## src/rtl/tmp_readout.sv

```systemverilog
// Temperature-sensor readout: counts source/sink toggles per frame, averages
// the signed difference over 2^AVG_LOG2 frames and queues words in a FIFO.
module tmp_readout #(
  parameter int CNT_W      = 8,
  parameter int AVG_LOG2   = 0,
  parameter int FIFO_DEPTH = 4
) (
  input  logic             clk,
  input  logic             reset,
  input  logic             clear,
  input  logic             frame_active,
  input  logic             snk,
  input  logic             src_n,
  output logic [CNT_W:0]   out_data,
  output logic             out_sat,
  output logic             out_valid,
  input  logic             out_ready,
  output logic             overrun,
  output logic             busy
);
  // state | meaning
  // IDLE  | waiting for frame_active; entry cycle already counts events
  // COUNT | counting toggles until frame_active falls
  // CLOSE | fold src-snk difference into the accumulator
  // PUSH  | write averaged word (and sat flag) into the FIFO

  localparam int ACC_W = CNT_W + 1 + AVG_LOG2;
  localparam int FI_W  = (AVG_LOG2 > 0) ? AVG_LOG2 : 1;
  localparam int AW    = (FIFO_DEPTH > 1) ? $clog2(FIFO_DEPTH) : 1;
  localparam logic [FI_W-1:0]  FI_LAST = FI_W'((1 << AVG_LOG2) - 1);
  localparam logic [CNT_W-1:0] CNT_MAX = '1;
  localparam logic [AW:0]      FULL_CNT = (AW+1)'(FIFO_DEPTH);

  typedef enum logic [1:0] {IDLE, COUNT, CLOSE, PUSH} state_t;
  typedef logic [CNT_W+1:0] entry_t;

  state_t                   state_q, state_d;
  logic                     snk_q, snk_d, src_n_q, src_n_d;
  logic [CNT_W-1:0]         src_cnt_q, src_cnt_d, snk_cnt_q, snk_cnt_d;
  logic                     sat_q, sat_d;
  logic signed [ACC_W-1:0]  acc_q, acc_d;
  logic [FI_W-1:0]          fidx_q, fidx_d;
  entry_t                   mem_q [FIFO_DEPTH];
  entry_t                   mem_d [FIFO_DEPTH];
  logic [AW-1:0]            wr_ptr_q, wr_ptr_d, rd_ptr_q, rd_ptr_d;
  logic [AW:0]              cnt_q, cnt_d;
  logic                     overrun_q, overrun_d;
  entry_t                   last_q, last_d;

  logic                     snk_evt, src_evt, count_en, push, pop, full, do_wr;
  logic signed [CNT_W:0]    diff_s;
  logic [CNT_W:0]           result;

  always_comb begin
    state_d   = state_q;
    snk_d     = snk;
    src_n_d   = src_n;
    src_cnt_d = src_cnt_q;
    snk_cnt_d = snk_cnt_q;
    sat_d     = sat_q;
    acc_d     = acc_q;
    fidx_d    = fidx_q;
    mem_d     = mem_q;
    wr_ptr_d  = wr_ptr_q;
    rd_ptr_d  = rd_ptr_q;
    cnt_d     = cnt_q;
    overrun_d = overrun_q;
    last_d    = last_q;

    snk_evt  = snk ^ snk_q;
    src_evt  = src_n ^ src_n_q;
    count_en = frame_active && (state_q == IDLE || state_q == COUNT);
    diff_s   = $signed({1'b0, src_cnt_q}) - $signed({1'b0, snk_cnt_q});
    result   = (CNT_W+1)'(acc_q >>> AVG_LOG2);

    if (count_en) begin
      if (src_evt) begin
        if (src_cnt_q == CNT_MAX) sat_d = 1'b1;
        else                      src_cnt_d = src_cnt_q + 1'b1;
      end
      if (snk_evt) begin
        if (snk_cnt_q == CNT_MAX) sat_d = 1'b1;
        else                      snk_cnt_d = snk_cnt_q + 1'b1;
      end
    end

    case (state_q)
      IDLE:  if (frame_active) state_d = COUNT;
      COUNT: if (!frame_active) state_d = CLOSE;
      CLOSE: begin
        acc_d     = acc_q + ACC_W'(diff_s);
        src_cnt_d = '0;
        snk_cnt_d = '0;
        if (fidx_q == FI_LAST) begin
          fidx_d  = '0;
          state_d = PUSH;
        end else begin
          fidx_d  = fidx_q + 1'b1;
          state_d = IDLE;
        end
      end
      PUSH: begin
        acc_d   = '0;
        sat_d   = 1'b0;
        state_d = IDLE;
      end
      default: state_d = IDLE;
    endcase

    // A full FIFO still accepts the new word when the head leaves this cycle.
    push  = (state_q == PUSH);
    pop   = out_valid && out_ready;
    full  = (cnt_q == FULL_CNT);
    do_wr = push && (!full || pop);
    if (push && full && !pop) overrun_d = 1'b1;
    if (do_wr) begin
      mem_d[wr_ptr_q] = {result, sat_q};
      wr_ptr_d        = wr_ptr_q + 1'b1;
    end
    if (pop) begin
      last_d   = mem_q[rd_ptr_q];
      rd_ptr_d = rd_ptr_q + 1'b1;
    end
    cnt_d = cnt_q + (AW+1)'(do_wr) - (AW+1)'(pop);

    if (clear) begin
      state_d   = IDLE;
      snk_d     = 1'b0;
      src_n_d   = 1'b0;
      src_cnt_d = '0;
      snk_cnt_d = '0;
      sat_d     = 1'b0;
      acc_d     = '0;
      fidx_d    = '0;
      wr_ptr_d  = '0;
      rd_ptr_d  = '0;
      cnt_d     = '0;
      overrun_d = 1'b0;
      last_d    = '0;
    end
  end

  always_ff @(posedge clk or posedge reset) begin
    if (reset) begin
      state_q   <= IDLE;
      snk_q     <= 1'b0;
      src_n_q   <= 1'b0;
      src_cnt_q <= '0;
      snk_cnt_q <= '0;
      sat_q     <= 1'b0;
      acc_q     <= '0;
      fidx_q    <= '0;
      mem_q     <= '{default: '0};
      wr_ptr_q  <= '0;
      rd_ptr_q  <= '0;
      cnt_q     <= '0;
      overrun_q <= 1'b0;
      last_q    <= '0;
    end else begin
      state_q   <= state_d;
      snk_q     <= snk_d;
      src_n_q   <= src_n_d;
      src_cnt_q <= src_cnt_d;
      snk_cnt_q <= snk_cnt_d;
      sat_q     <= sat_d;
      acc_q     <= acc_d;
      fidx_q    <= fidx_d;
      mem_q     <= mem_d;
      wr_ptr_q  <= wr_ptr_d;
      rd_ptr_q  <= rd_ptr_d;
      cnt_q     <= cnt_d;
      overrun_q <= overrun_d;
      last_q    <= last_d;
    end
  end

  // Empty FIFO keeps presenting the most recently popped word.
  assign out_valid           = (cnt_q != '0);
  assign {out_data, out_sat} = out_valid ? mem_q[rd_ptr_q] : last_q;
  assign overrun             = overrun_q;
  assign busy                = (state_q != IDLE);

endmodule

```

## config.mk

```make
export PLATFORM = asap7
export DESIGN_NAME = tmp_readout
export DESIGN_NICKNAME = d
export VERILOG_FILES = /design/src/rtl/tmp_readout.sv
export SDC_FILE = /design/constraint.sdc
export NUM_CORES = 1
export LEC_CHECK = 0
export ABC_AREA = 1
export CAP_MARGIN = 0
export CORE_UTILIZATION = 60
export CORNER = BC
export CTS_CLUSTER_SIZE = 28
export DETAILED_ROUTE_END_ITERATION = 8
export DONT_BUFFER_PORTS = 1
export PLACE_DENSITY = 0.78
export SYNTH_ARGS = -nofsm -noshare
export SYNTH_HDL_FRONTEND = slang
export SYNTH_SLANG_ARGS = --single-unit
```

## constraint.sdc

```tcl
# times in ps, capacitances in fF
create_clock -name clk -period 350 [get_ports clk]
set_input_delay 35 -clock clk [delete_from_list [all_inputs] [get_ports clk]]
set_output_delay 35 -clock clk [all_outputs]
set_load 1 [all_outputs]
```

== Word level (Yosys, flattened, before mapping) ==
Cells that the tools add are included.

* Input bits: 7
* Bits in latches: 0
* Memory bits (read-only): 0
* Bits in registers: 89
* Bits in writable memories: 0
* Memories: 0
* Logic and storage cells: 113
* Output and inout port bits: 13

* Reduce and logical (&&, ||, !) cells: 25
* Order comparisons: 3
* Divide/modulo/power cells: 0
* $add $sub $neg: 9
* Bitwise operators: 4
* Equality and inequality tests: 10
* Multiplexer cells: 45
* Shift operators: 0
* Multiply operators: 0

{| class="wikitable"
|+ Operators by type and width
! kind !! number
|-
| two-way mux 8 bit || 10
|-
| two-way mux 10 bit || 6
|-
| bitwise mux 40 bit || 1
|-
| binary-select mux 10 bit (select 2 bit) || 1
|-
| demux 10 bit (select 2 bit) || 1
|-
| one-hot mux 9 bit (2 select lines) || 1
|-
| nonzero test 3 bit || 6
|-
| adder 8 x 1 -> 8 bit (second input constant) || 2
|-
| equality test 8 bit (second input constant) || 2
|-
| two-way mux 2 bit || 8
|-
| two-way mux 1 bit || 14
|-
| nonzero test 2 bit || 5
|-
| adder 9 bit || 1
|-
| two-way mux 9 bit || 1
|-
| subtractor 8 x 8 -> 9 bit || 1
|-
| one-hot mux 2 bit (4 select lines) || 1
|-
| >= comparator 3 bit (second input constant) || 2
|-
| logical AND 1 bit || 6
|-
| != test 3 x 2 -> 1 bit (second input constant) || 2
|-
| != test 3 bit (second input constant) || 2
|-
| inverter 2 -> 3 bit || 2
|-
| AND reduction 3 bit || 2
|-
| adder 2 x 1 -> 2 bit (second input constant) || 2
|-
| equality test 2 bit (second input constant) || 2
|-
| 12 further kinds || 15
|}

== Longest topological paths before layout ==
Gate-level depths: netlist of the first run.

* Depth in word-level cells: 8
* Gate-level depth with buffers: 10
* Gate-level depth less buffers: 10

== Least setup slack after synthesis of the first run ==
OpenSTA, ideal clock, no wires.

* Path type: register to register
* Start point: reg src_cnt_q[1]
* End point: reg acc_q[5]
* Stages on the path, launching flop included: 11
* Arrival: 255.2 ps
* Path slack: 80.0 ps
* Required time: 335.2 ps
* Library setup time: 14.8 ps
* Clock period less this slack: 270.0 ps
* Path buffers: 0
* Cells stage by stage: DFFASRHQNx1 INVx1 FAx1 AND3x1 OAI21x1 INVx1 FAx1 AOI21x1 AO21x1 NOR2x1 AO21x1

* Word-level cells in the longest chain between the ends: 4

{| class="wikitable"
|+ RTL lines
! item !! line !! source
|-
| start: declaration || 39 || <nowiki>logic [CNT_W-1:0] src_cnt_q, src_cnt_d, snk_cnt_q, snk_cnt_d;</nowiki>
|-
| start signal: assignment || 163 || <nowiki>src_cnt_q <= src_cnt_d;</nowiki>
|-
| subtractor 8 x 8 -> 9 bit || 73 || <nowiki>diff_s = $signed({1'b0, src_cnt_q}) - $signed({1'b0, snk_cnt_q});</nowiki>
|-
| adder 9 bit || 91 || <nowiki>acc_d = acc_q + ACC_W'(diff_s);</nowiki>
|-
| one-hot mux 9 bit (2 select lines) || 87 || <nowiki>case (state_q)</nowiki>
|-
| two-way mux 9 bit || 126 || <nowiki>if (clear) begin</nowiki>
|-
| end signal: assignment || 151 || <nowiki>acc_q <= '0;</nowiki>
|-
| end signal: assignment || 166 || <nowiki>acc_q <= acc_d;</nowiki>
|-
| end: declaration || 41 || <nowiki>logic signed [ACC_W-1:0] acc_q, acc_d;</nowiki>
|}

No other way between the ends.
A chain may end at the register's enable or synchronous reset.

== Worst setup path after layout of the first run ==
* Start point: reg rd_ptr_q[0]
* End point: out out_data[7]

* Word-level cells in the longest chain between the ends: 5

{| class="wikitable"
|+ RTL lines
! item !! line !! source
|-
| start: declaration || 45 || <nowiki>logic [AW-1:0] wr_ptr_q, wr_ptr_d, rd_ptr_q, rd_ptr_d;</nowiki>
|-
| start signal: assignment || 170 || <nowiki>rd_ptr_q <= rd_ptr_d;</nowiki>
|-
| inverter 2 -> 3 bit (implied by the code) || 179 || <nowiki>assign {out_data, out_sat} = out_valid ? mem_q[rd_ptr_q] : last_q;</nowiki>
|-
| binary-select mux 10 bit (select 2 bit) || 179 ||
|-
| two-way mux 10 bit (implied by the code) (2 in a row) || 179 ||
|-
| two-way mux 10 bit || 179 ||
|-
| end: declaration || 14 || <nowiki>output logic [CNT_W:0] out_data,</nowiki>
|}

No other way between the ends. The select of a mux whose other input is x is not followed.

==> flow_metrics.tcl, run 1 <==
set metrics [dict create \
    cts_buffers 9 \
    syn_to_final_growth_pct 9.89 \
    fin_worst_skew_ps 3.95 \
    synth_area_leader_cell "DFFASRHQNx1" \
    total_leakage_power_nw 40.2 \
    hold_class "input port to flip-flop" \
    async_reset_ff_share_pct 100 \
    hold_depth 3 \
    ys_seq_area_share_pct 46.0 \
    vias_per_cell 6.62 \
    cts_tree "built" \
    portBuffers 0 \
    layout-drive-gt1-share_pct 23.9 \
    start_util_pct 61.2 \
    die_w_um 13.0 \
    cts-root-buf "BUFx4" \
    grt_pass1_wl_um 2050 \
    grt_max_degree 89 \
    maxCapViolations 0 \
    diodes 0 \
    syn_area_sq_um 72.5 \
    r2r_cells 10 \
    clk_pin_slew_ps 20 \
    crit_type "flip-flop to primary output" \
    timing.rr.end "acc_q[5]$_DFFE_PP0P_" \
    finalHoldViolCount 0 \
    totalNegativeSetupSlack_ps 0 \
    core_region_area_sq_um 118 \
    worstPathArrival_ps 256 \
    clk_latency_ps 48 \
    dieArea_sq_um 169 \
    endpoint_kind "primary output" \
    layout.nets 605 \
    detailed_place_hpwl_um 896 \
    rsz0062_at_grt "no" \
    cp-start-kind "flip-flop" \
    synthFlopType "DFFASRHQNx1" \
    via_count 4464 \
    required_ps 315 \
    ys_ff_latch 88 \
    grt_use_total_pct 9.55 \
    clock.fmax_mhz 3440 \
    final.period_utilization_pct 83.1 \
    synth_cell_types 36 \
    syn_inst 499 \
    netlist_top_cells_count "DFFASRHQNx1, AO21x1, NOR2x1" \
    n_fill_cell 643 \
    ctsResizeCount 0 \
    drtAntennaViolNets 0 \
    rows 40 \
    ios 20 \
    synth_area_per_cell_sq_um 0.145 \
    hp-start "snk" \
    slew_headroom_pct 54.5 \
    post_drt_wl_per_cell_um 1.87 \
    slew_violations 0 \
    grt-ovfl-total 0 \
    postCtsSetupRepairBufs 0 \
    run_status "completed" \
    ys_top_cells_by_area "DFFASRHQNx1, AO21x1, NOR2x1" \
    fin_util_pct 67.3 \
    cts-htree-levels 3 \
    rr_startpoint "src_cnt_q[1]$_DFFE_PP0P_" \
    clock_sinks 88 \
    grt_pass1_vias 4204 \
    clk_path_buf_depth 2 \
    r2r_slack_ps 62 \
    tightest_slew_ps 146 \
    routed_wirelength_um 1260 \
    drtIter0Drc 84 \
    drc 0 \
    die_h_um 13.0 \
    crit_fanout 22 \
    timing.final.crit_period_ps 291 \
    synth_top_cell_area_share_pct 46.0 \
    power_density_nw_per_um2 13800 \
    hold_end "snk_q$_DFF_PP0_" \
    first_pass_iters 3 \
    yosys_warnings 1 \
    yosysMostFrequentCell "DFFASRHQNx1" \
    setup_viol_count_final 0 \
    p_total_mw 1.10 \
    vdd_drop_max_mv 12.1 \
    gp_congestion 0.551 \
]
-- metrics by stage --
stage | hold slack (ps) | area (sq um) | setup WS [ps] | instances
after detailed placement | 31.3 | 77.0 | 64.7 | 648
final | 8.47 | 79.7 | 59.1 | 674
after floorplan | 36.5 | 76.3 | 80.0 | 586
after CTS | 2.80 | 79.6 | 60.8 | 673
after global routing | 6.81 | 79.7 | 48.9 | 674
after global placement | 31.2 | 77.0 | 70.2 | 648
-- worst max-delay path by stage --
stage / start / end / slack, ps / cells past startpoint
final: rd_ptr_q[0]$_DFFE_PP0P_ / out_data[7] / 59 / 6
after global routing: src_cnt_q[1]$_DFFE_PP0P_ / acc_q[5]$_DFFE_PP0P_ / 49 / 10
after CTS: src_cnt_q[1]$_DFFE_PP0P_ / acc_q[5]$_DFFE_PP0P_ / 61 / 10
after detailed placement: src_cnt_q[1]$_DFFE_PP0P_ / acc_q[5]$_DFFE_PP0P_ / 65 / 10
after global placement: src_cnt_q[1]$_DFFE_PP0P_ / acc_q[5]$_DFFE_PP0P_ / 70 / 10
after floorplan: src_cnt_q[1]$_DFFE_PP0P_ / acc_q[5]$_DFFE_PP0P_ / 80 / 10
-- worst max-delay path, cell delays in order, from the launching register on --
cell and delay [ps]:
DFFASRHQNx1 41, BUFx3 27, INVx1 53, AO21x1 31, AO21x1 16, AND2x2 18, AOI21x1 11
-- layer usage --
metal | track usage [%] | up-vias | part of all wire [%] | wire length (um)
M1 | - | 1708 | - | -
M2 | 20.8 | 2547 | 35 | 436
M6 | 0 | 0 | 0 | 0
M5 | 1.90 | 0 | 2.1 | 26
M4 | 2.30 | 28 | 7.3 | 92
M7 | 0 | - | 0 | 0
M3 | 21.5 | 181 | 56 | 705
-- report_power, final --
group	internal (mW)	leakage, nW	switching [mW]	total (mW)
Sequential	0.348	9.98	0.0386	0.386
Clock	0.131	1.55	0.124	0.255
Combinational	0.219	28.7	0.241	0.461
-- sequential cells by signal, summed over array words and instances, names as in the netlist, 2 cells and up --
signal / cells
snk_cnt_q: 8
state_q: 2
acc_q: 9
rd_ptr_q: 2
cnt_q: 3
mem_q: 40
src_cnt_q: 8
wr_ptr_q: 2
last_q: 10
-- logic make-up after synthesis --
kind of cell	synth area share [%]
flops	46.0
simple gates	19.2
buf+inv	6.05
xor+xnor	3.58
compound gates	22.2
other cells	0.0603
fa+ha+maj	2.90
-- repair_timing --
action,CTS,global route
endpoints found under the setup margin,0,0
hold endpoints to repair,8,2
hold buffers,9,1
-- layout by cell type (no fill, tap or decap), types with 2 or more instances in the layout --
master and count:
AND3x1 18, BUFx3 2, BUFx4 9, OR4x1 2, AO21x1 67, FAx1 9
AOI21x1 22, XOR2x1 2, NAND2x1 21, OAI21x1 11, OR2x2 3, BUFx2 13
TIEHIx1 88, AO21x2 30, DFFASRHQNx1 88, MAJx2 2, NAND2x2 2, INVx2 10
AO32x1 4, AND3x2 2, OA21x2 11, NOR2x1 65, XOR2x2 11, INVx4 2
XNOR2x2 3, BUFx12 3, AND2x2 36, INVx1 39, OAI22x1 10
-- cell type report --
cell class | count | area, sq um | area share, %
Multi-Input combinational cell | 338 | 34.7 | 43.6
Sequential cell | 88 | 33.4 | 41.9
Clock inverter | 1 | 0.0729 | 0.0915
Inverter | 51 | 2.46 | 3.09
Clock buffer | 15 | 1.84 | 2.31
Tie cell | 88 | 3.85 | 4.83
Tap cell | 80 | 2.33 | 2.93
Timing Repair Buffer | 13 | 1.05 | 1.32
(Power assumes the default switching activity.)
==> run 2, diff against run 1 <==
==> constraint.sdc (replaced) <==
# times in ps, capacitances in fF
create_clock -name clk -period 290 [get_ports clk]
set_input_delay 29 -clock clk [delete_from_list [all_inputs] [get_ports clk]]
set_output_delay 29 -clock clk [all_outputs]
set_load 1 [all_outputs]
==> run 2 against run 1 <==
Clock skew down 0.47 ps. Register-to-register slack got worse by 40 ps. Via count up 2.9%. Clock power rose by 22%. Clock-buffer cell count unchanged. Critical path depth rose by 4. Worst hold slack got worse by 7.7 ps. Sequential power up 20%. Non-clock buffer count is 7 higher. Critical path type is now flip-flop to flip-flop. Largest cell class unchanged.
==> flow_metrics.tcl, run 2 (synthesized netlist as in run 1, its figures left out) <==
set metrics [dict create \
    run_status "completed" \
    via_count 4592 \
    hold_class "input port to asynchronous set/reset pin" \
    routed_wirelength_um 1240 \
    worstPathArrival_ps 301 \
    n_fill_cell 622 \
    power_density_nw_per_um2 16700 \
    totalNegativeSetupSlack_ps 0 \
    pwr-share-comb_pct 42.2 \
    endpoint_kind "flip-flop" \
    layout.nets 612 \
    diodes 0 \
    portBuffers 0 \
    ctsResizeCount 0 \
    finalHoldViolCount 0 \
    clk_path_buf_depth 2 \
    setup_viol_count_final 0 \
    total_leakage_power_nw 41.3 \
    internal_power_uw 852 \
    grt_use_total_pct 9.52 \
    grt_max_degree 58 \
    clk_pin_slew_ps 19 \
    vias_per_cell 6.74 \
    timing.final.crit_period_ps 268 \
    cts-htree-levels 3 \
    switchingPower_uw 488 \
    largest_register_ffs 40 \
    swShare_pct 36.4 \
    vdd_drop_max_mv 12.2 \
    required_ps 324 \
    grt_pass1_vias 4361 \
    rr_startpoint "src_cnt_q[1]$_DFFE_PP0P_" \
    timing.final.ws_setup_ps 22.1 \
    place_ws_ps 15.4 \
    final.period_utilization_pct 92.4 \
    layout-drive-gt1-share_pct 24.8 \
    grt_pass1_wl_um 2060 \
    wl_m3_um 671 \
    fin_worst_skew_ps 3.48 \
    timing.rr.end "acc_q[5]$_DFFE_PP0P_" \
    multi_input_area_sq_um 34.7 \
    grt-ovfl-total 0 \
    die_h_um 13.0 \
    slew_violations 0 \
    start_util_pct 61.2 \
    syn_to_final_growth_pct 10.9 \
    r2r_cells 10 \
    clock_sinks 88 \
    drc 0 \
    wl_m2_um 444 \
    dieArea_sq_um 169 \
    startpoint "src_cnt_q[1]$_DFFE_PP0P_" \
    detailed_place_hpwl_um 896 \
    crit_fanout 4 \
    drtAntennaViolNets 0 \
    ios 20 \
    tightest_slew_ps 137 \
    maxCapViolations 0 \
    die_w_um 13.0 \
    reg_top3 "mem_q x40, last_q x10, acc_q x9" \
    cts_tree "built" \
    post_drt_wl_per_cell_um 1.81 \
    first_pass_iters 3 \
    p_clk_share_pct 23.2 \
    cts_buffers 9 \
    gp_congestion 0.527 \
    cts-root-buf "BUFx4" \
    cp-endpoint "acc_q[5]$_DFFE_PP0P_" \
    drtIter0Drc 100 \
    final_cell_mix "DFFASRHQNx1, TIEHIx1, AO21x1, NOR2x1, INVx1" \
    register_area_sq_um 33.4 \
    rsz0062_at_grt "no" \
    regMostFlops "mem_q" \
    seqPwrFrac_pct 34.6 \
    clk_latency_ps 48 \
    fin_util_pct 67.9 \
    m4WireLength_um 86 \
    crit_type "flip-flop to flip-flop" \
    slew_headroom_pct 57.3 \
    core_region_area_sq_um 118 \
    clock.fmax_mhz 3730 \
    cp-start-kind "flip-flop" \
    r2r_slack_ps 22 \
    rows 40 \
]
## run 2: cell types whose count changed in the layout (fill, tap and decap cells not counted), sizes merged
cell  delta
BUF      +7
## run 2: area by class of cell
class / instances / share of cell area, %
multi-input cells: 338 / 43.2
tie cells: 88 / 4.79
inverters: 51 / 3.06
repair buffers: 20 / 2.14
well taps: 80 / 2.90
clock inverters: 1 / 0.0907
clock buffers: 15 / 2.34
flip-flops and latches: 88 / 41.5
## run 2: critical path: stages (launching register included)
cell,delay [ps]
DFFASRHQNx1,45
INVx1,12
FAx1,56
AND3x1,25
OAI21x1,13
INVx1,11
FAx1,33
AOI21x1,19
AO21x1,21
NOR2x1,7
AO21x1,11
## run 2: timing repair
action                                  4_1_cts  5_1_grt
endpoints found under the setup margin        0        1
setup buffers                                 0        1
hold buffers                                 10        0
hold endpoints to repair                     39        0
## run 2: routing by layer
metal | GRT usage [%] | vias to the layer above | part of all wire (%)
M4 | 1.48 | 29 | 7.0
M5 | 2.84 | 0 | 2.6
M7 | 0 | - | 0
M6 | 0 | 0 | 0
M3 | 21.3 | 209 | 54
M1 | - | 1722 | -
M2 | 20.7 | 2632 | 36
## run 2: power by group through the flow
stage / sequential (mW) / clock (mW) / combinational [mW]
CTS: 0.464 / 0.312 / 0.568
global placement: 0.473 / 0 / 0.557
global route: 0.467 / 0.326 / 0.593
detailed placement: 0.474 / 0 / 0.563
floorplan: 0.472 / 0 / 0.515
finish: 0.464 / 0.311 / 0.565
## run 2: worst min path at each step
stage	cells after the start	end	from	slack [ps]
2_1_floorplan	1	snk_q$_DFF_PP0_	snk	30
3_3_place_gp	1	state_q[0]$_DFFE_PP0P_	clear	25
6_report	2	acc_q[6]$_DFFE_PP0P_	reset	0.8
3_5_place_dp	1	state_q[0]$_DFFE_PP0P_	clear	26
5_1_grt	3	src_n_q$_DFF_PP0_	src_n	0.6
4_1_cts	2	acc_q[4]$_DFFE_PP0P_	reset	0.7
## run 2: stage by stage
| stage | hold WS (ps) | instances | power [mW] | area, sq um |
|---|---|---|---|---|
| 2_1_floorplan | 30.5 | 586 | 0.987 | 76.3 |
| 3_3_place_gp | 25.4 | 654 | 1.03 | 77.6 |
| 3_5_place_dp | 25.8 | 654 | 1.04 | 77.6 |
| 4_1_cts | 0.662 | 680 | 1.34 | 80.2 |
| 5_1_grt | 0.582 | 681 | 1.39 | 80.4 |
| 6_report | 0.803 | 681 | 1.34 | 80.4 |
